The PDK used here is IHP SG13G2 with a modified .lib file: the timing, capacitance and power values were changed, while the .lef, .gds and wire RC files are unchanged. All results below are for the modified .lib, and differ from what the original PDK gives.

===== src/rtl/rssi_decision.sv =====
// RSSI anomaly decision: compares a sign-magnitude sample against its EWMA baseline,
// tracks consecutive anomalies and raises a sticky intrusion alarm.
module rssi_decision (
  input  logic        clk_h,
  input  logic        rst_h,
  input  logic        EnableDecision,
  input  logic [31:0] rssi,
  input  logic [31:0] ewma_rssi,
  input  logic [30:0] threshold,
  input  logic [3:0]  alarm_limit,
  input  logic        clear_alarm,
  output logic        busy,
  output logic        decision_valid,
  output logic        anomaly,
  output logic [30:0] deviation,
  output logic [3:0]  anomaly_count,
  output logic        alarm,
  output logic        overrun
);

  // state   | meaning
  // IDLE    | waiting for EnableDecision, operands free to be latched
  // DIFF    | signed subtract, absolute value, saturate
  // COMPARE | deviation vs threshold -> anomaly candidate
  // REPORT  | publish result, update count/alarm
  typedef enum logic [1:0] {S_IDLE, S_DIFF, S_COMPARE, S_REPORT} state_t;

  state_t      state_q, state_d;
  logic [31:0] rssi_lat_q, rssi_lat_d;
  logic [31:0] ewma_lat_q, ewma_lat_d;
  logic [30:0] diff_q, diff_d;
  logic        cand_q, cand_d;
  logic        valid_q, valid_d;
  logic        anomaly_q, anomaly_d;
  logic [30:0] deviation_q, deviation_d;
  logic [3:0]  count_q, count_d;
  logic        alarm_q, alarm_d;
  logic        overrun_q, overrun_d;

  logic [32:0] rssi_s, ewma_s, sub_s, abs_s;
  logic [30:0] dev_sat;
  logic [3:0]  count_next;

  // Two's complement in 33 bits; the true difference always fits, so modular
  // arithmetic gives the exact signed result. Negative zero maps to 0 naturally.
  assign rssi_s  = rssi_lat_q[31] ? (33'd0 - {2'b00, rssi_lat_q[30:0]}) : {2'b00, rssi_lat_q[30:0]};
  assign ewma_s  = ewma_lat_q[31] ? (33'd0 - {2'b00, ewma_lat_q[30:0]}) : {2'b00, ewma_lat_q[30:0]};
  assign sub_s   = rssi_s - ewma_s;
  assign abs_s   = sub_s[32] ? (33'd0 - sub_s) : sub_s;
  assign dev_sat = (abs_s[32:31] != 2'b00) ? 31'h7FFF_FFFF : abs_s[30:0];

  assign count_next = cand_q ? ((count_q == 4'hF) ? 4'hF : count_q + 4'd1) : 4'd0;

  always_comb begin
    state_d     = state_q;
    rssi_lat_d  = rssi_lat_q;
    ewma_lat_d  = ewma_lat_q;
    diff_d      = diff_q;
    cand_d      = cand_q;
    valid_d     = 1'b0;
    anomaly_d   = anomaly_q;
    deviation_d = deviation_q;
    count_d     = count_q;
    alarm_d     = alarm_q;
    overrun_d   = overrun_q;

    case (state_q)
      S_IDLE: begin
        if (EnableDecision) begin
          rssi_lat_d = rssi;
          ewma_lat_d = ewma_rssi;
          state_d    = S_DIFF;
        end
      end
      S_DIFF: begin
        diff_d  = dev_sat;
        state_d = S_COMPARE;
      end
      S_COMPARE: begin
        cand_d  = (diff_q > threshold);
        state_d = S_REPORT;
      end
      S_REPORT: begin
        valid_d     = 1'b1;
        anomaly_d   = cand_q;
        deviation_d = diff_q;
        count_d     = count_next;
        if ((alarm_limit != 4'd0) && (count_next >= alarm_limit)) alarm_d = 1'b1;
        state_d     = S_IDLE;
      end
      default: state_d = S_IDLE;
    endcase

    if (EnableDecision && (state_q != S_IDLE)) overrun_d = 1'b1;

    // Clear overrides any set/increment made above in the same cycle.
    if (clear_alarm) begin
      alarm_d   = 1'b0;
      count_d   = 4'd0;
      overrun_d = 1'b0;
    end
  end

  always_ff @(posedge clk_h or negedge rst_h) begin
    if (!rst_h) begin
      state_q     <= S_IDLE;
      rssi_lat_q  <= '0;
      ewma_lat_q  <= '0;
      diff_q      <= '0;
      cand_q      <= 1'b0;
      valid_q     <= 1'b0;
      anomaly_q   <= 1'b0;
      deviation_q <= '0;
      count_q     <= '0;
      alarm_q     <= 1'b0;
      overrun_q   <= 1'b0;
    end else begin
      state_q     <= state_d;
      rssi_lat_q  <= rssi_lat_d;
      ewma_lat_q  <= ewma_lat_d;
      diff_q      <= diff_d;
      cand_q      <= cand_d;
      valid_q     <= valid_d;
      anomaly_q   <= anomaly_d;
      deviation_q <= deviation_d;
      count_q     <= count_d;
      alarm_q     <= alarm_d;
      overrun_q   <= overrun_d;
    end
  end

  assign busy           = (state_q != S_IDLE);
  assign decision_valid = valid_q;
  assign anomaly        = anomaly_q;
  assign deviation      = deviation_q;
  assign anomaly_count  = count_q;
  assign alarm          = alarm_q;
  assign overrun        = overrun_q;

endmodule


===== config.mk =====
export PLATFORM = ihp-sg13g2
export DESIGN_NAME = rssi_decision
export DESIGN_NICKNAME = d
export VERILOG_FILES = /design/src/rtl/rssi_decision.sv
export SDC_FILE = /design/constraint.sdc
export NUM_CORES = 1
export LEC_CHECK = 0
export BUFFER_PORTS_ARGS = -buffer_cell sg13g2_buf_4
export CORE_MARGIN = 24
export CORE_UTILIZATION = 32
export CTS_CLUSTER_SIZE = 7
export DETAILED_ROUTE_END_ITERATION = 10
export LIB_FILES = /design/modified/sg13g2_stdcell_typ_1p20V_25C.lib
export PLACE_DENSITY_LB_ADDON = 0.3
export SYNTH_ARGS = -nofsm -noshare
export SYNTH_HDL_FRONTEND = slang
export SYNTH_SLANG_ARGS = --single-unit

===== constraint.sdc =====
create_clock -name clk_h -period 3.35 [get_ports clk_h]
set_input_delay 0.1675 -clock clk_h [delete_from_list [all_inputs] [get_ports clk_h]]
set_output_delay 0.1675 -clock clk_h [all_outputs]
set_load 0.01 [all_outputs]

===== ihp-sg13g2_excerpts/config.mk =====
# Some lines of ihp-sg13g2/config.mk
# A value set with ?= is a default, which the design's own settings replace.
export DONT_USE_CELLS += \
sg13g2_lgcp_1 \
sg13g2_sighold \
sg13g2_slgcp_1 \
sg13g2_dfrbp_2
export IO_PLACER_V ?= Metal2
export IO_PLACER_H ?= Metal3
export CORE_MARGIN ?= 17.5
export PLACE_DENSITY ?= 0.65
export MIN_ROUTING_LAYER    ?= Metal2
export MAX_ROUTING_LAYER    ?= Metal5

===== ihp-sg13g2_excerpts/tech.lef =====
# Some lines of ihp-sg13g2/lef/sg13g2_tech.lef
LAYER Metal1
  TYPE ROUTING ;
  DIRECTION HORIZONTAL ;
  PITCH 0.42 ;
  WIDTH 0.16 ;
END Metal1
LAYER Metal2
  TYPE ROUTING ;
  DIRECTION VERTICAL ;
  PITCH 0.48 ;
  WIDTH 0.20 ;
END Metal2
LAYER Metal3
  TYPE ROUTING ;
  DIRECTION HORIZONTAL ;
  PITCH 0.42 ;
  WIDTH 0.20 ;
END Metal3
LAYER Metal4
  TYPE ROUTING ;
  DIRECTION VERTICAL ;
  PITCH 0.48 ;
  WIDTH 0.20 ;
END Metal4
LAYER Metal5
  TYPE ROUTING ;
  DIRECTION HORIZONTAL ;
  PITCH 0.42 ;
  WIDTH 0.20 ;
END Metal5
# Some lines of ihp-sg13g2/lef/sg13g2_stdcell.lef
SITE CoreSite
  CLASS CORE ;
  SIZE 0.48 BY 3.78 ;
END CoreSite

===== ihp-sg13g2_excerpts/setRC.tcl =====
# Some lines of ihp-sg13g2/setRC.tcl
# kohm/um and pF/um, for estimates until the routed wires are extracted.
set_layer_rc -layer Metal2 -resistance 2.53519E-03 -capacitance 1.69121E-04
set_layer_rc -layer Metal3 -resistance 1.54329E-03 -capacitance 1.82832E-04
set_layer_rc -layer Metal4 -resistance 6.31424E-04 -capacitance 1.66454E-04
set_layer_rc -layer Metal5 -resistance 6.84051E-04 -capacitance 8.57431E-05
set_wire_rc -signal -resistance 2.07259E-03 -capacitance 1.73072E-04
set_wire_rc -clock -resistance 2.48603E-03 -capacitance 1.44812E-04

===== ihp-sg13g2_excerpts/modified/cells.lib =====
/* modified .lib (not the original values) */
/* An excerpt, not the whole library; the values are the modified ones that the flow read. Cells:
   for some kinds of gate, the type with the most total area after synthesis of run 1. It also
   covers part of the worst setup path after synthesis of run 1. Delay tables are given for some
   arcs of that path, cut to the rows and columns near its slews and loads. Of an arc's conditions,
   only those that set its delay on the path are kept. Further tables are examples, with their first
   few index points only. Other cells, attributes and tables are omitted. */
/* /design/modified/sg13g2_stdcell_typ_1p20V_25C.lib (modified) */
library (sg13g2_stdcell_typ_1p20V_25C) {
  delay_model : table_lookup;
  capacitive_load_unit (1,pf);
  leakage_power_unit : "1pW";
  time_unit : "1ns";
  voltage_unit : "1V";
  nom_voltage : 1.2;
  power_lut_template (POWER_7x7ds1) {
    variable_1 : input_transition_time;
    variable_2 : total_output_net_capacitance;
  }
  lu_table_template (TIMING_DELAY_7x7ds1) {
    variable_1 : input_net_transition;
    variable_2 : total_output_net_capacitance;
  }
  power_lut_template (passive_POWER_7x1ds1) {
    variable_1 : input_transition_time;
  }
  cell (sg13g2_a21oi_1) {
    area : 9.072;
    cell_leakage_power : 93.8711;
    pin (Y) {
      direction : "output";
      function : "!((A1*A2)+B1)";
    }
    pin (A1) {
      direction : "input";
      capacitance : 0.0044606;
    }
    pin (A2) {
      direction : "input";
      capacitance : 0.00451325;
    }
    pin (B1) {
      direction : "input";
      capacitance : 0.00425987;
    }
  }
  cell (sg13g2_a221oi_1) {
    area : 14.5152;
    pin (Y) {
      direction : "output";
      function : "!((A1*A2)+(B1*B2)+C1)";
      timing () {
        related_pin : "B2";
        timing_sense : negative_unate;
        timing_type : combinational;
        when : "(A1 * !A2 * B1 * !C1)";
        cell_rise (TIMING_DELAY_7x7ds1) {
          index_1 ("0.0186, 0.0966, 0.174");
          index_2 ("0.001, 0.0234");
          values ( \
            "0.0740618, 0.211761", \
            "0.0940242, 0.232937", \
            "0.108667, 0.251395" \
          );
        }
      }
    }
    pin (A1) {
      direction : "input";
      capacitance : 0.00439049;
    }
    pin (A2) {
      direction : "input";
      capacitance : 0.00444366;
    }
    pin (B1) {
      direction : "input";
      capacitance : 0.0043283;
    }
    pin (B2) {
      direction : "input";
      capacitance : 0.00447047;
    }
    pin (C1) {
      direction : "input";
      capacitance : 0.00422673;
    }
  }
  cell (sg13g2_and2_1) {
    area : 9.072;
    cell_leakage_power : 122.473;
    pin (X) {
      direction : "output";
      function : "(A*B)";
      timing () {
        related_pin : "A";
        timing_sense : positive_unate;
        timing_type : combinational;
        cell_rise (TIMING_DELAY_7x7ds1) {
          index_1 ("0.0186, 0.0966");
          index_2 ("0.001, 0.0234, 0.039");
          values ( \
            "0.0596677, 0.121574, 0.160907", \
            "0.0886385, 0.151421, 0.190685" \
          );
        }
      }
    }
    pin (A) {
      direction : "input";
      capacitance : 0.00310192;
    }
    pin (B) {
      direction : "input";
      capacitance : 0.00309407;
    }
  }
  cell (sg13g2_buf_1) {
    area : 7.2576;
    cell_leakage_power : 92.6663;
    pin (X) {
      direction : "output";
      function : "A";
      timing () {
        related_pin : "A";
        timing_sense : positive_unate;
        timing_type : combinational;
        cell_fall (TIMING_DELAY_7x7ds1) {
          index_1 ("0.0186, 0.0966, 0.174");
          index_2 ("0.001, 0.0234, 0.039");
          values ( \
            "0.031092, 0.0636557, 0.0842367", \
            "0.050434, 0.0838602, 0.10448", \
            "0.0621984, 0.0964438, 0.117128" \
          );
        }
      }
    }
    pin (A) {
      direction : "input";
      capacitance : 0.00314611;
    }
  }
  cell (sg13g2_dfrbpq_1) {
    area : 48.9888;
    cell_leakage_power : 306.31;
    pin (Q) {
      direction : "output";
      function : "IQ";
      timing () {
        related_pin : "CLK";
        timing_sense : non_unate;
        timing_type : rising_edge;
        cell_fall (TIMING_DELAY_7x7ds1) {
          index_1 ("0.0186, 0.0966");
          index_2 ("0.001, 0.0234");
          values ( \
            "0.137314, 0.186115", \
            "0.170786, 0.219699" \
          );
        }
      }
    }
    pin (CLK) {
      direction : "input";
      capacitance : 0.00368367;
      internal_power () {
        rise_power (passive_POWER_7x1ds1) {
          index_1 ("0.0186, 0.0966, 0.174");
          values ( \
            "0.0107154, 0.0103407, 0.0103663" \
          );
        }
      }
    }
    pin (D) {
      direction : "input";
      capacitance : 0.00188809;
    }
    pin (RESET_B) {
      direction : "input";
      capacitance : 0.00676526;
    }
    ff (IQ,IQN) {
      clear : "RESET_B'";
      clocked_on : "CLK";
      next_state : "D";
    }
  }
  cell (sg13g2_inv_1) {
    area : 5.4432;
    cell_leakage_power : 39.062;
    pin (Y) {
      direction : "output";
      function : "!(A)";
      timing () {
        related_pin : "A";
        timing_sense : negative_unate;
        timing_type : combinational;
        cell_rise (TIMING_DELAY_7x7ds1) {
          index_1 ("0.0186, 0.0966, 0.174");
          index_2 ("0.001, 0.0234, 0.039");
          values ( \
            "0.0170687, 0.0704644, 0.106354", \
            "0.0330617, 0.105725, 0.143044", \
            "0.0410512, 0.133655, 0.175327" \
          );
        }
      }
    }
    pin (A) {
      direction : "input";
      capacitance : 0.0029248;
    }
  }
  cell (sg13g2_mux2_1) {
    area : 18.144;
    cell_leakage_power : 192.144;
    pin (X) {
      direction : "output";
      function : "(!S*A0)+(S*A1)";
      timing () {
        related_pin : "A0";
        timing_sense : positive_unate;
        timing_type : combinational;
        cell_rise (TIMING_DELAY_7x7ds1) {
          index_1 ("0.0186, 0.0966");
          index_2 ("0.001, 0.0234, 0.039");
          values ( \
            "0.0583219, 0.110455, 0.143224", \
            "0.0845385, 0.136917, 0.169757" \
          );
        }
      }
      internal_power () {
        related_pin : "S";
        rise_power (POWER_7x7ds1) {
          index_1 ("0.0186, 0.0966");
          index_2 ("0.001, 0.0234");
          values ( \
            "0.0061722, 0.00643101", \
            "0.00611009, 0.00635578" \
          );
        }
      }
    }
    pin (A0) {
      direction : "input";
      capacitance : 0.00280836;
    }
    pin (A1) {
      direction : "input";
      capacitance : 0.00291346;
    }
    pin (S) {
      direction : "input";
      capacitance : 0.00510081;
    }
  }
  cell (sg13g2_nand2_1) {
    area : 7.2576;
    cell_leakage_power : 73.121;
    pin (Y) {
      direction : "output";
      function : "!(A*B)";
    }
    pin (A) {
      direction : "input";
      capacitance : 0.00372285;
    }
    pin (B) {
      direction : "input";
      capacitance : 0.00384177;
    }
  }
  cell (sg13g2_nand4_1) {
    area : 10.8864;
    pin (Y) {
      direction : "output";
      function : "!(A*B*C*D)";
      timing () {
        related_pin : "C";
        timing_sense : negative_unate;
        timing_type : combinational;
        cell_fall (TIMING_DELAY_7x7ds1) {
          index_1 ("0.0186, 0.0966, 0.174, 0.3294");
          index_2 ("0.001, 0.0234");
          values ( \
            "0.0522652, 0.169695", \
            "0.0691944, 0.189487", \
            "0.0810236, 0.206692", \
            "0.0984964, 0.237594" \
          );
        }
      }
    }
    pin (A) {
      direction : "input";
      capacitance : 0.00370363;
    }
    pin (B) {
      direction : "input";
      capacitance : 0.00388334;
    }
    pin (C) {
      direction : "input";
      capacitance : 0.0039075;
    }
    pin (D) {
      direction : "input";
      capacitance : 0.00386915;
    }
  }
  cell (sg13g2_nor2_1) {
    area : 7.2576;
    cell_leakage_power : 78.7773;
    pin (Y) {
      direction : "output";
      function : "!(A+B)";
    }
    pin (A) {
      direction : "input";
      capacitance : 0.00322312;
    }
    pin (B) {
      direction : "input";
      capacitance : 0.0030942;
    }
  }
  cell (sg13g2_nor2_2) {
    area : 10.8864;
    pin (Y) {
      direction : "output";
      function : "!(A+B)";
      timing () {
        related_pin : "B";
        timing_sense : negative_unate;
        timing_type : combinational;
        cell_fall (TIMING_DELAY_7x7ds1) {
          index_1 ("0.0186, 0.0966, 0.174");
          index_2 ("0.001, 0.0234");
          values ( \
            "0.0185717, 0.0447538", \
            "0.0363153, 0.0818268", \
            "0.0456669, 0.106092" \
          );
        }
      }
    }
    pin (A) {
      direction : "input";
      capacitance : 0.00615152;
    }
    pin (B) {
      direction : "input";
      capacitance : 0.00594058;
    }
  }
  cell (sg13g2_o21ai_1) {
    area : 9.072;
    cell_leakage_power : 74.7176;
    pin (Y) {
      direction : "output";
      function : "!((A1+A2)*B1)";
      timing () {
        related_pin : "A1";
        timing_sense : negative_unate;
        timing_type : combinational;
        cell_rise (TIMING_DELAY_7x7ds1) {
          index_1 ("0.0186, 0.0966, 0.174");
          index_2 ("0.001, 0.0234, 0.039");
          values ( \
            "0.0421101, 0.140885, 0.20852", \
            "0.0600694, 0.1613, 0.229113", \
            "0.0717469, 0.178772, 0.246833" \
          );
        }
      }
    }
    pin (A1) {
      direction : "input";
      capacitance : 0.00455159;
    }
    pin (A2) {
      direction : "input";
      capacitance : 0.00450981;
    }
    pin (B1) {
      direction : "input";
      capacitance : 0.004333;
    }
  }
  cell (sg13g2_or2_1) {
    area : 9.072;
    cell_leakage_power : 68.937;
    pin (X) {
      direction : "output";
      function : "(A+B)";
    }
    pin (A) {
      direction : "input";
      capacitance : 0.00264156;
    }
    pin (B) {
      direction : "input";
      capacitance : 0.00245792;
    }
  }
  cell (sg13g2_or3_1) {
    area : 12.7008;
    pin (X) {
      direction : "output";
      function : "(A+B+C)";
      timing () {
        related_pin : "C";
        timing_sense : positive_unate;
        timing_type : combinational;
        cell_fall (TIMING_DELAY_7x7ds1) {
          index_1 ("0.0186, 0.0966");
          index_2 ("0.001, 0.0234, 0.039");
          values ( \
            "0.121651, 0.202349, 0.243829", \
            "0.152609, 0.23401, 0.275163" \
          );
        }
      }
    }
    pin (A) {
      direction : "input";
      capacitance : 0.00277583;
    }
    pin (B) {
      direction : "input";
      capacitance : 0.00270456;
    }
    pin (C) {
      direction : "input";
      capacitance : 0.0025713;
    }
  }
  cell (sg13g2_xnor2_1) {
    area : 14.5152;
    cell_leakage_power : 136.337;
    pin (Y) {
      direction : "output";
      function : "!(A^B)";
      timing () {
        related_pin : "B";
        timing_sense : non_unate;
        timing_type : combinational;
        cell_rise (TIMING_DELAY_7x7ds1) {
          index_1 ("0.0186, 0.0966");
          index_2 ("0.001, 0.0234, 0.039");
          values ( \
            "0.032998, 0.126147, 0.189163", \
            "0.0528074, 0.151356, 0.214575" \
          );
        }
      }
      internal_power () {
        related_pin : "B";
        rise_power (POWER_7x7ds1) {
          index_1 ("0.0186, 0.0966");
          index_2 ("0.001, 0.0234");
          values ( \
            "0.00906831, 0.00903062", \
            "0.00868392, 0.00886364" \
          );
        }
      }
    }
    pin (A) {
      direction : "input";
      capacitance : 0.00770185;
    }
    pin (B) {
      direction : "input";
      capacitance : 0.00697098;
    }
  }
}

The following results are with the modified .lib, not the original.
=== Yosys cells after proc, flatten, opt, wreduce, memory -nomap -nowiden ===
Cells that the tools add are included.

* $lt $le $gt $ge: 2
* Equal/unequal tests: 5
* Add/subtract/negate cells: 5
* Multiplexer cells: 16
* Reductions and logical operators: 11

{| class="wikitable"
|+ Operators by type and width
! kind !! count
|-
| 33-bit two-way mux || 3
|-
| 1-bit by 31-bit subtractor with 32-bit output, first input constant || 2
|-
| 1-bit by 33-bit subtractor with 33-bit output, first input constant || 1
|-
| 33-bit subtractor || 1
|-
| 31-bit > comparator || 1
|-
| 31-bit two-way mux || 1
|-
| 4-bit two-way mux || 4
|-
| 2-bit nonzero test || 5
|-
| 2-bit case mux with 4 select lines || 1
|-
| 1-bit two-way mux || 6
|-
| 4-bit by 1-bit adder with 4-bit output, second input constant || 1
|-
| 2-bit equality test, second input constant || 2
|-
| 4-bit equality test, second input constant || 1
|-
| 4-bit greater-or-equal comparator || 1
|-
| 2-bit AND reduction || 2
|-
| 4-bit nonzero test || 1
|-
| 2-bit by 1-bit equality test with 1-bit output, second input constant || 1
|-
| 1-bit logical AND || 2
|-
| 2-bit logical NOT || 1
|-
| 2-bit two-way mux || 1
|-
| 2-bit inequality test, second input constant || 1
|}

* Output and inout bits: 40
* Register bits after elaboration: 137
* Logic and storage cells: 50

=== Depth between registers and ports, before layout ===
Gate-level depths: netlist of run 1.

* Depth in word-level cells: 8
* Gate-level depth with buffers: 29
* Mapped depth without buffers: 18

=== Worst setup path after synthesis of run 1 ===
No wires, ideal clock.

* Path kind: register to register
* From: reg ewma_lat_q[0]
* To: reg diff_q[26]
* Clock period less this slack: 2.884 ns
* Arrival: 2.775 ns
* Setup time: 0.109 ns
* Cell stages (with the launch flop): 27
* Setup slack: 0.466 ns
* Required time: 3.241 ns
* Buffers on the path: 8
* Cells stage by stage: dfrbpq_1 > buf_4 > or4_1 > buf_4 > or3_1 > a221oi_1 > nor2b_1 > or4_1 > buf_1 > or3_1 > a21o_1 > buf_1 > a21oi_1 > o21ai_1 > xnor2_1 > nand4_1 > or4_1 > buf_4 > nor4_2 > nand4_1 > buf_4 > nor4_2 > nor2_2 > xnor2_1 > buf_4 > buf_8 > a22oi_1

* Cells in the longest elaborated chain, start to end: 7

{| class="wikitable"
|+ RTL lines
! what !! line !! RTL
|-
| start, declared || 30 || <nowiki>logic [31:0] ewma_lat_q, ewma_lat_d;</nowiki>
|-
| start signal, assigned || 120 || <nowiki>ewma_lat_q <= ewma_lat_d;</nowiki>
|-
| 1-bit by 31-bit subtractor with 32-bit output || 47 || <nowiki>assign ewma_s = ewma_lat_q[31] ? (33'd0 - {2'b00, ewma_lat_q[30:0]}) : {2'b00, ewma_lat_q[30:0]};</nowiki>
|-
| 33-bit two-way mux * || 47 ||
|-
| 33-bit subtractor * || 48 || <nowiki>assign sub_s = rssi_s - ewma_s;</nowiki>
|-
| 1-bit by 33-bit subtractor with 33-bit output || 49 || <nowiki>assign abs_s = sub_s[32] ? (33'd0 - sub_s) : sub_s;</nowiki>
|-
| 33-bit two-way mux * || 49 ||
|-
| 2-bit nonzero test || 50 || <nowiki>assign dev_sat = (abs_s[32:31] != 2'b00) ? 31'h7FFF_FFFF : abs_s[30:0];</nowiki>
|-
| 31-bit two-way mux * || 50 ||
|-
| end signal, assigned || 121 || <nowiki>diff_q <= diff_d;</nowiki>
|-
| end, declared || 31 || <nowiki>logic [30:0] diff_q, diff_d;</nowiki>
|}

Mark *: on every way between the ends. The rest lies on a longest branch, timed or not.
A chain may end at the register's enable or synchronous reset.

=== Worst setup path after layout of run 1 ===
* From: reg rssi_lat_q[1]
* To: reg diff_q[27]

* Cells in the longest elaborated chain, start to end: 7

{| class="wikitable"
|+ RTL lines
! what !! line !! RTL
|-
| start, declared || 29 || <nowiki>logic [31:0] rssi_lat_q, rssi_lat_d;</nowiki>
|-
| start signal, assigned || 119 || <nowiki>rssi_lat_q <= rssi_lat_d;</nowiki>
|-
| 1-bit by 31-bit subtractor with 32-bit output || 46 || <nowiki>assign rssi_s = rssi_lat_q[31] ? (33'd0 - {2'b00, rssi_lat_q[30:0]}) : {2'b00, rssi_lat_q[30:0]};</nowiki>
|-
| 33-bit two-way mux * || 46 ||
|-
| 33-bit subtractor * || 48 ||
|-
| 1-bit by 33-bit subtractor with 33-bit output || 49 ||
|-
| 33-bit two-way mux * || 49 ||
|-
| 2-bit nonzero test || 50 ||
|-
| 31-bit two-way mux * || 50 ||
|}

Marked as above.

=== The excerpt's cells in the synthesized netlist of run 1 ===
{| class="wikitable"
|+ Cells by type
! library cell !! count !! total area (um^2)
|-
| dfrbpq_1 || 137 || 6711.5
|-
| mux2_1 || 75 || 1360.8
|-
| xnor2_1 || 92 || 1335.4
|-
| o21ai_1 || 146 || 1324.5
|-
| nand2_1 || 150 || 1088.6
|-
| nor2_1 || 142 || 1030.6
|-
| buf_1 || 118 || 856.4
|-
| a21oi_1 || 81 || 734.8
|-
| a221oi_1 || 41 || 595.1
|-
| inv_1 || 80 || 435.5
|-
| and2_1 || 33 || 299.4
|-
| or2_1 || 28 || 254.0
|-
| nand4_1 || 21 || 228.6
|-
| or3_1 || 14 || 177.8
|-
| nor2_2 || 3 || 32.7
|-
| other types (19) || 408 || 4601.1
|-
| total || 1569 || 21066.7
|}

=== Cell delays on the worst setup path before layout of run 1 ===
No wires, ideal clock.

* Path kind: register to register
* Clock arrival at the launching flip-flop: 0.0000 ns

{| class="wikitable"
|+ Arcs
! library cell !! arc !! transitions !! input slew (ns) !! load capacitance (pF) !! arc delay (ns) !! arrival at the output (ns)
|-
| dfrbpq_1 || CLK->Q || rise->fall || 0.0000 || 0.0049 || 0.1379 || 0.1379
|-
| buf_4 || A->X || fall->fall || 0.0229 || 0.0140 || 0.0434 || 0.1813
|-
| or4_1 || B->X || fall->fall || 0.0153 || 0.0049 || 0.2111 || 0.3924
|-
| buf_4 || A->X || fall->fall || 0.0521 || 0.0308 || 0.0586 || 0.4510
|-
| or3_1 || B->X || fall->fall || 0.0230 || 0.0044 || 0.1523 || 0.6032
|-
| a221oi_1 || B2->Y || fall->rise || 0.0417 || 0.0142 || 0.1615 || 0.7648
|-
| nor2b_1 || A->Y || rise->fall || 0.1688 || 0.0028 || 0.0577 || 0.8225
|-
| or4_1 || A->X || fall->fall || 0.0403 || 0.0031 || 0.2179 || 1.0404
|-
| buf_1 || A->X || fall->fall || 0.0459 || 0.0193 || 0.0647 || 1.1051
|-
| or3_1 || C->X || fall->fall || 0.0402 || 0.0080 || 0.1553 || 1.2604
|-
| a21o_1 || B1->X || fall->fall || 0.0532 || 0.0031 || 0.0763 || 1.3368
|-
| buf_1 || A->X || fall->fall || 0.0195 || 0.0200 || 0.0590 || 1.3958
|-
| [... 3 more ...] || n/a || n/a || n/a || n/a || n/a || n/a
|-
| nand4_1 || C->Y || rise->fall || 0.1128 || 0.0141 || 0.1426 || 1.7384
|-
| or4_1 || A->X || fall->fall || 0.1266 || 0.0049 || 0.2539 || 1.9923
|-
| buf_4 || A->X || fall->fall || 0.0523 || 0.0168 || 0.0529 || 2.0452
|-
| nor4_2 || B->Y || fall->rise || 0.0171 || 0.0154 || 0.1807 || 2.2259
|-
| nand4_1 || B->Y || rise->fall || 0.1810 || 0.0049 || 0.0999 || 2.3258
|-
| buf_4 || A->X || fall->fall || 0.0724 || 0.0223 || 0.0609 || 2.3866
|-
| nor4_2 || D->Y || fall->rise || 0.0198 || 0.0061 || 0.0879 || 2.4746
|-
| nor2_2 || B->Y || rise->fall || 0.1145 || 0.0069 || 0.0515 || 2.5260
|-
| xnor2_1 || B->Y || fall->rise || 0.0339 || 0.0107 || 0.0778 || 2.6038
|-
| buf_4 || A->X || rise->rise || 0.0888 || 0.0544 || 0.0900 || 2.6939
|-
| buf_8 || A->X || rise->rise || 0.0421 || 0.0470 || 0.0504 || 2.7442
|-
| a22oi_1 || B1->Y || rise->fall || 0.0221 || 0.0019 || 0.0305 || 2.7747
|}

* Arrival: 2.7747 ns
* Required time: 3.2407 ns
* Setup slack: 0.4660 ns

The following results are with the modified .lib, not the original.
==> results.cfg, run 1 <==
[clock_network]
cts_root_buf = buf_8
clk_pin_slew_worst_paths_ns = 0.02
insertion_delay_ns = 0.24
h-tree-depth = 5
clockBufferDepth = 3
cts_made_buffers = 49
cts.sinks = 137
cts_repair_resize_count = 0
cts_tree = done

[min_path]
hp-class = in2reg

[setup_path]
cpPeakStageDelay_ns = 0.31
cp-start-kind = flip-flop
endpoint_kind = flip-flop
reg2reg_slack_ns = 0.28
arrival_ns = 3.19
critPathMaxFanout = 8
required_ns = 3.47
cpMostUsedCell = buf_1
critPathKind = reg2reg
crit_slowest_cell = or4_1
crit_chain = buf_1 -> nor4_1 -> buf_1 -> nand3_1 -> a221oi_1 -> nor2b_1 -> a21o_1 -> nor3_2 -> or2_1 -> nor4_1 -> o21ai_1 -> a21oi_2 -> nand4_1 -> or4_1 -> nor4_2 -> nand4_1 -> nor4_2 -> nor2_2 -> xnor2_1 -> buf_8 -> buf_1 -> a22oi_1

[sta]
drv_fanout = 1
finClkSkew_ns = 0.005500
fin_crit_sh_pct = 91.65
hold_violations = 0
period_minus_slack_ns = 3.070
tightest_slew_ns = 0.3617
finalMaxSlewViolations = 0
slew_headroom_pct = 85.58
setup_viol = 0
grt_setup_unrepaired = false
fmax_mhz = 325.7
tns_ns = 0
fin_hold_ws_ns = 0.06719

[logic_synthesis]
synth_most_common_cell = nand2_1
ys_seq_area_share_pct = 31.86
synth_common_cells = 150 x nand2_1, 146 x o21ai_1, 142 x nor2_1
synth_top_area_cell = dfrbpq_1
ys_ff_latch = 137
synth_flop_cell = dfrbpq_1
synthesis.nets = 1672
syn_avg_cell_area_um2 = 13.43
netlist_instances = 1569
netlist_area_mm2 = 0.02107
yosysWarningCount = 1
ys_top_cells_by_area = dfrbpq_1 32%, mux2_1 6.5%, xnor2_1 6.3%, o21ai_1 6.3%, nand2_1 5.2%
synth.distinct_cells = 34
synth_top_area_share_pct = 31.86

[route]
wire_per_inst_um = 28.45
wl_metal2_um = 25050
route.metal3.wl_um = 23650
drc = 0
routed_wl_um = 50080
route.metal4.wl_um = 1372
vias = 11350
vias_per_cell = 6.448
drt_pass1_iterations = 4
antenna_left = 0
drtIter0Drc = 594

[status]
run_status = finished with violations
violations = fanout limit

[floorplanning]
coreArea_mm2 = 0.06492
taps = 0
die_w_um = 304.6
die_y_um = 304.6
rows = 67
dieArea_mm2 = 0.09278
io_pins = 143
start_util_pct = 32.46

[flow_run]
cap_violations = 0

[placement]
dp_hpwl_um = 40940
numPortBuffers = 142
gp_congestion = 0.5344

[global_route]
first_global_vias = 11420
grt_max_degree = 17
grt_usage_pct = 7.000
grt_pass1_wl_um = 76740
antenna_found_initial = 0
overflow = 0

[finish]
final_nets = 1856
syn_to_final_growth_pct = 16.47
antenna_cells = 0
drive_gt1_share_pct = 12.73
finalCoreUtilization_pct = 37.80
[placed cells by master, fill, tap and decap left out]
| cell | netlist | final |
|---|---|---|
| a22oi_1 | 55 | 55 |
| dfrbpq_1 | 137 | 137 |
| xnor2_1 | 92 | 92 |
| a21oi_2 | 1 | 1 |
| o21ai_1 | 146 | 146 |
| buf_8 | 3 | 35 |
| buf_4 | 12 | 143 |
| a21o_1 | 18 | 18 |
| nor2b_1 | 57 | 57 |
| nand4_1 | 21 | 21 |
| buf_16 | 0 | 16 |
| or3_1 | 14 | 14 |
| and2_1 | 33 | 33 |
| nand3b_1 | 10 | 10 |
| nand3_1 | 39 | 39 |
| or2_1 | 28 | 28 |
| xor2_1 | 49 | 49 |
| a21oi_1 | 81 | 81 |
| nor2_2 | 3 | 3 |
| nand2b_1 | 34 | 34 |
| nor3_1 | 44 | 44 |
| dlygate4sd3_1 | 0 | 1 |
| nand2_1 | 150 | 150 |
| mux2_1 | 75 | 75 |
| a221oi_1 | 41 | 41 |
| or4_1 | 13 | 13 |
| and3_1 | 11 | 11 |
| and4_1 | 8 | 8 |
| inv_2 | 1 | 1 |
| buf_2 | 18 | 14 |
| buf_1 | 118 | 133 |
| nor2_1 | 142 | 142 |
| nor3_2 | 3 | 3 |
| nor4_2 | 8 | 8 |
| nor4_1 | 24 | 24 |
| inv_1 | 80 | 80 |
[worst paths after layout]
path                                    start        endpoint  cells past startpoint
worst max-delay path            rssi_lat_q[1]      diff_q[27]                     22
max in group asynchronous               rst_h  ewma_lat_q[31]                      5
min in group asynchronous               rst_h  ewma_lat_q[18]                      1
worst max register to register  rssi_lat_q[1]      diff_q[27]                     22
worst min register to register  deviation[24]   deviation[24]                      2
worst min-delay path            ewma_rssi[26]  ewma_lat_q[26]                      2
[area by class of cell]
type	instances	area (um^2)
fill	4193	40380
inverter	81	442.7
clock buffer	58	1586
timing repair buffer	284	3150
sequential	137	6711
multi-input combinational	1200	12650
[critical path, delay by kind of cell, from the launching register on]
kind	cells	cell delay [ns]
xor+xnor	1	0.09
simple gates	12	1.81
compound gates	5	0.56
buf+inv	4	0.35
flops	1	0.15
[sequential cells by signal, indices dropped and copies added, names as in the netlist, 2 cells and up]
signal         flops
deviation         31
anomaly_count      4
state_q            2
rssi_lat_q        32
ewma_lat_q        32
diff_q            31
[cell families (layout without fill, tap and decap cells)]
| group | after synthesis | in the layout | synth area share [%] |
|---|---|---|---|
| xor+xnor | 141 | 141 | 9.715 |
| flops | 137 | 137 | 31.86 |
| mux | 75 | 75 | 6.459 |
| compound gates | 342 | 342 | 16.59 |
| simple gates | 642 | 642 | 27.28 |
| buf+inv | 232 | 423 | 8.104 |
[per-layer routing]
layer | up-vias | global-route usage (%) | part of all wire (%)
Metal1 | 5853 | - | -
Metal2 | 5250 | 16.40 | 50
Metal3 | 244 | 11.94 | 47
Metal4 | 2 | 0.07320 | 2.7
Metal5 | - | 0 | 0.0040
[stage by stage]
| step | instances | cell area [um^2] | setup slack (ns) |
|---|---|---|---|
| after CTS | 1754 | 24490 | 0.2223 |
| after floorplan | 1569 | 21070 | 0.4660 |
| final | 1760 | 24540 | 0.2799 |
| after global routing | 1760 | 24540 | 0.001892 |
| after detailed placement | 1695 | 22890 | 0.2618 |
| after global placement | 1695 | 22890 | 0.3058 |
[what timing repair did]
action	4_1_cts	5_1_grt
setup buffers	0	6
setup endpoints to repair	0	27
endpoints found under the hold margin	2	0
hold buffers	1	0
Power of run 1 is left out: the tool's default activity adds up to more than one toggle a clock period on the data nets, which glitch-free logic cannot reach.
==> run 2: changes to the inputs <==
- CTS_BUF_LIST: default -> sg13g2_buf_2 sg13g2_buf_4 sg13g2_buf_8
The following results are with the modified .lib, not the original.
==> results.cfg, run 2 (synthesized netlist as in run 1, its figures left out) <==
[clock_network]
cts_root_buf = buf_8
clk_pin_slew_worst_paths_ns = 0.02
h-tree-depth = 5
cts_tree = done
insertion_delay_ns = 0.19
cts_repair_resize_count = 0
cts_made_buffers = 49
clockBufferDepth = 3
cts.sinks = 137

[finish]
stdcell_count = 1760
final_cell_mix = 150 x nand2_1, 146 x o21ai_1, 143 x buf_4
reg_top3 = ewma_lat_q: 32 flops, rssi_lat_q: 32 flops
finalCoreUtilization_pct = 37.25
final_nets = 1856
fillers = 4223
syn_to_final_growth_pct = 14.78
drive_gt1_share_pct = 12.73
final_common_cell = nand2_1
antenna_cells = 0

[flow_run]
cap_violations = 0

[route]
wire_per_inst_um = 28.35
drtIter0Drc = 547
drt_pass1_iterations = 5
antenna_left = 0
vias = 11290
wl_metal2_um = 24980
routed_wl_um = 49900
route.metal4.wl_um = 1337
drc = 0
route.metal3.wl_um = 23580
vias_per_cell = 6.414
top_layer_used = Metal5

[sta]
grt_setup_unrepaired = false
timing.final.ws_setup_ns = 0.2848
finalMaxSlewViolations = 0
tightest_slew_ns = 0.3643
tns_ns = 0
fmax_mhz = 326.2
finClkSkew_ns = 0.006421
hold_violations = 0
setup_viol = 0
period_minus_slack_ns = 3.065
slew_headroom_pct = 85.47
fin_crit_sh_pct = 91.50
drv_fanout = 1

[placement]
dp_hpwl_um = 40940
dp_cells = 1695
numPortBuffers = 142
pre_cts_slack_ns = 0.2618
gp_congestion = 0.5344

[setup_path]
rr_startpoint = ewma_lat_q[6]
critPathMaxFanout = 8
cp-start-kind = flip-flop
arrival_ns = 3.14
timing.rr.end = diff_q[28]
worstRegToRegCells = 21
reg2reg_slack_ns = 0.28
required_ns = 3.43
worstSetupStartpoint = ewma_lat_q[6]
critPathKind = reg2reg
crit_end = diff_q[28]
endpoint_kind = flip-flop

[floorplanning]
start_util_pct = 32.46
coreArea_mm2 = 0.06492
die_w_um = 304.6
die_y_um = 304.6
dieArea_mm2 = 0.09278
rows = 67
taps = 0
io_pins = 143

[global_route]
grt_usage_pct = 6.980
grt_pass1_wl_um = 76570
overflow = 0
first_global_vias = 11420
antenna_found_initial = 0
grt_max_degree = 17

[status]
violations = fanout limit
run_status = finished with violations

[min_path]
whs_path_depth = 2
hp-class = in2reg
-- run 2: cell count changes in the layout (fill, tap and decap cells not counted) --
| cell | before | now |
|---|---|---|
| buf_1 | 133 | 134 |
| buf_8 | 35 | 51 |
| buf_16 | 16 | 0 |
| dlygate4sd3_1 | 1 | 0 |
-- run 2: metal layers --
metal   vias up  global-route usage, %
Metal5        -                      0
Metal4        2                0.07320
Metal3      221                  11.93
Metal2     5218                  16.32
Metal1     5848                      -
-- run 2: area by class of cell --
cell class / count / area (um^2) / area share (%)
inverter: 81 / 442.7 / 1.831
multi-input combinational: 1200 / 12650 / 52.31
timing repair buffer: 284 / 3141 / 12.99
sequential: 137 / 6711 / 27.75
clock buffer: 58 / 1237 / 5.117
-- run 2: worst min-delay path by stage --
stage / start / end / slack [ns]
6_report: clear_alarm / alarm / 0.08
5_1_grt: clear_alarm / alarm / 0.05
4_1_cts: clear_alarm / anomaly_count[1] / 0.04
3_5_place_dp: deviation[24] / deviation[24] / 0.24
3_3_place_gp: deviation[11] / deviation[11] / 0.23
2_1_floorplan: anomaly / anomaly / 0.24
-- run 2: through the flow --
step	hold slack, ns	cell area, um^2
final	0.08021	24180
after floorplan	0.2393	21070
after global routing	0.04678	24180
after global placement	0.2328	22890
after CTS	0.04346	24120
after detailed placement	0.2353	22890
-- run 2: what timing repair did --
action | in CTS | in global routing
setup endpoints to repair | 0 | 27
setup buffers | 0 | 7
hold buffers | 0 | 0
-- run 2: worst max-delay path, stage by stage (launching register included) --
cell and delay (ns):
dfrbpq_1 0.23, or4_1 0.33, nor4_2 0.22, nand3_1 0.22, a221oi_1 0.20, buf_1 0.13
nor3_1 0.06, nor3_1 0.19, a22oi_1 0.11, and3_1 0.10, a221oi_1 0.15, a21oi_1 0.07
or2_1 0.16, a221oi_1 0.07, nor3_1 0.07, xnor2_1 0.15, nor4_2 0.16, nor2_2 0.06
xnor2_1 0.09, buf_8 0.06, buf_1 0.07, a22oi_1 0.06
Power of run 2 is left out for the same reason.
==> run 3: changes to the inputs <==
- PLACE_DENSITY_LB_ADDON: 0.3 -> 0.12
The following results are with the modified .lib, not the original.
==> results.cfg, run 3 (synthesized netlist as in run 1, its figures left out) <==
[clock_network]
cts_tree = done
clk_pin_slew_worst_paths_ns = 0.02
cts.sinks = 137
h-tree-depth = 5
cts_made_buffers = 49
insertion_delay_ns = 0.20
clockBufferDepth = 3
hold_buffers = 0
cts_root_buf = buf_8

[route]
vias_per_cell = 6.275
vias = 11140
route.metal4.wl_um = 818
antenna_left = 0
drtIter0Drc = 517
wl_metal2_um = 24320
drc = 0
route.metal3.wl_um = 24810
top_layer_used = Metal4
wire_per_inst_um = 28.13
drt_pass1_iterations = 4
routed_wl_um = 49950

[finish]
reg_top3 = ewma_lat_q: 32 flops, rssi_lat_q: 32 flops
final_common_cell = buf_1
final_nets = 1872
finalCoreUtilization_pct = 37.39
syn_to_final_growth_pct = 15.19
drive_gt1_share_pct = 12.56
antenna_cells = 0
final_cell_mix = 152 x buf_1, 150 x nand2_1, 146 x o21ai_1

[setup_path]
crit_chain = or4_1 -> o21ai_1 -> xnor2_1 -> a21oi_1 -> a221oi_1 -> nand4_1 -> xnor2_1 -> nor4_2 -> nand4_1 -> a21oi_2 -> nand4_1 -> or4_1 -> nor4_2 -> nand4_1 -> nor4_2 -> nor2_2 -> xnor2_1 -> buf_4 -> buf_1 -> a22oi_1
cpLargestDelayFamily = simple AND/OR/NAND/NOR gates
rr_startpoint = rssi_lat_q[2]
crit_slowest_cell = or4_1
crit_buf_inv = 2
worstRegToRegCells = 20
reg2reg_slack_ns = 0.29
critPathMaxFanout = 8
critPathKind = reg2reg
cpMostUsedCell = nand4_1
cpPeakStageDelay_ns = 0.36
timing.rr.end = diff_q[8]
arrival_ns = 3.14
cp-start-kind = flip-flop
required_ns = 3.43
endpoint_kind = flip-flop

[sta]
finClkSkew_ns = 0.007688
finalMaxSlewViolations = 0
fmax_mhz = 327.0
period_minus_slack_ns = 3.058
tns_ns = 0
setup_viol = 0
slew_headroom_pct = 85.90
tightest_slew_ns = 0.3536
hold_violations = 0
fin_crit_sh_pct = 91.29
drv_fanout = 1
grt_setup_unrepaired = false
timing.final.ws_setup_ns = 0.2916
fin_hold_ws_ns = 0.07813

[placement]
pre_cts_slack_ns = 0.1910
numPortBuffers = 142
gp_congestion = 0.5219
dp_hpwl_um = 41150

[floorplanning]
dieArea_mm2 = 0.09278
taps = 0
io_pins = 143
start_util_pct = 32.46
coreArea_mm2 = 0.06492
die_w_um = 304.6
die_y_um = 304.6
rows = 67

[global_route]
antenna_found_initial = 0
grt_max_degree = 17
first_global_vias = 11390
overflow = 0
grt_pass1_wl_um = 76800
grt_usage_pct = 7.042

[min_path]
min_to = anomaly_count[0]
hp-class = in2reg
whs_path_depth = 2
hold_start = clear_alarm

[status]
run_status = finished with violations
violations = fanout limit

[flow_run]
cap_violations = 0
==> run 3: final cells by class <==
| class | instances | area, um^2 |
|---|---|---|
| timing repair buffer | 300 | 3224 |
| sequential | 137 | 6711 |
| multi-input combinational | 1200 | 12650 |
| inverter | 81 | 442.7 |
| clock buffer | 58 | 1237 |
| fill | 4258 | 40650 |
==> run 3: metal layers <==
metal	track usage [%]	up-vias
Metal5	0	-
Metal1	-	5886
Metal2	15.70	5105
Metal3	12.71	153
Metal4	0	0
==> run 3: worst max path at each step <==
| stage | startpoint | end | depth (start not counted) |
|---|---|---|---|
| 5_1_grt | ewma_lat_q[0] | diff_q[7] | 24 |
| 6_report | rssi_lat_q[2] | diff_q[8] | 20 |
| 3_3_place_gp | ewma_lat_q[2] | diff_q[4] | 21 |
| 4_1_cts | ewma_lat_q[2] | diff_q[8] | 21 |
| 2_1_floorplan | ewma_lat_q[0] | diff_q[26] | 26 |
| 3_5_place_dp | ewma_lat_q[2] | diff_q[6] | 21 |
==> run 3: metrics by stage <==
stage,instance area (um^2),cells
after detailed placement,22940,1706
after floorplan,21070,1569
after global routing,24270,1776
after CTS,24170,1764
after global placement,22940,1706
final,24270,1776
==> run 3: what timing repair did <==
item / CTS / global route
setup buffers: 0 / 12
gates resized for setup: 0 / 1
endpoints found under the setup margin: 0 / 25
Power of run 3 is left out for the same reason.
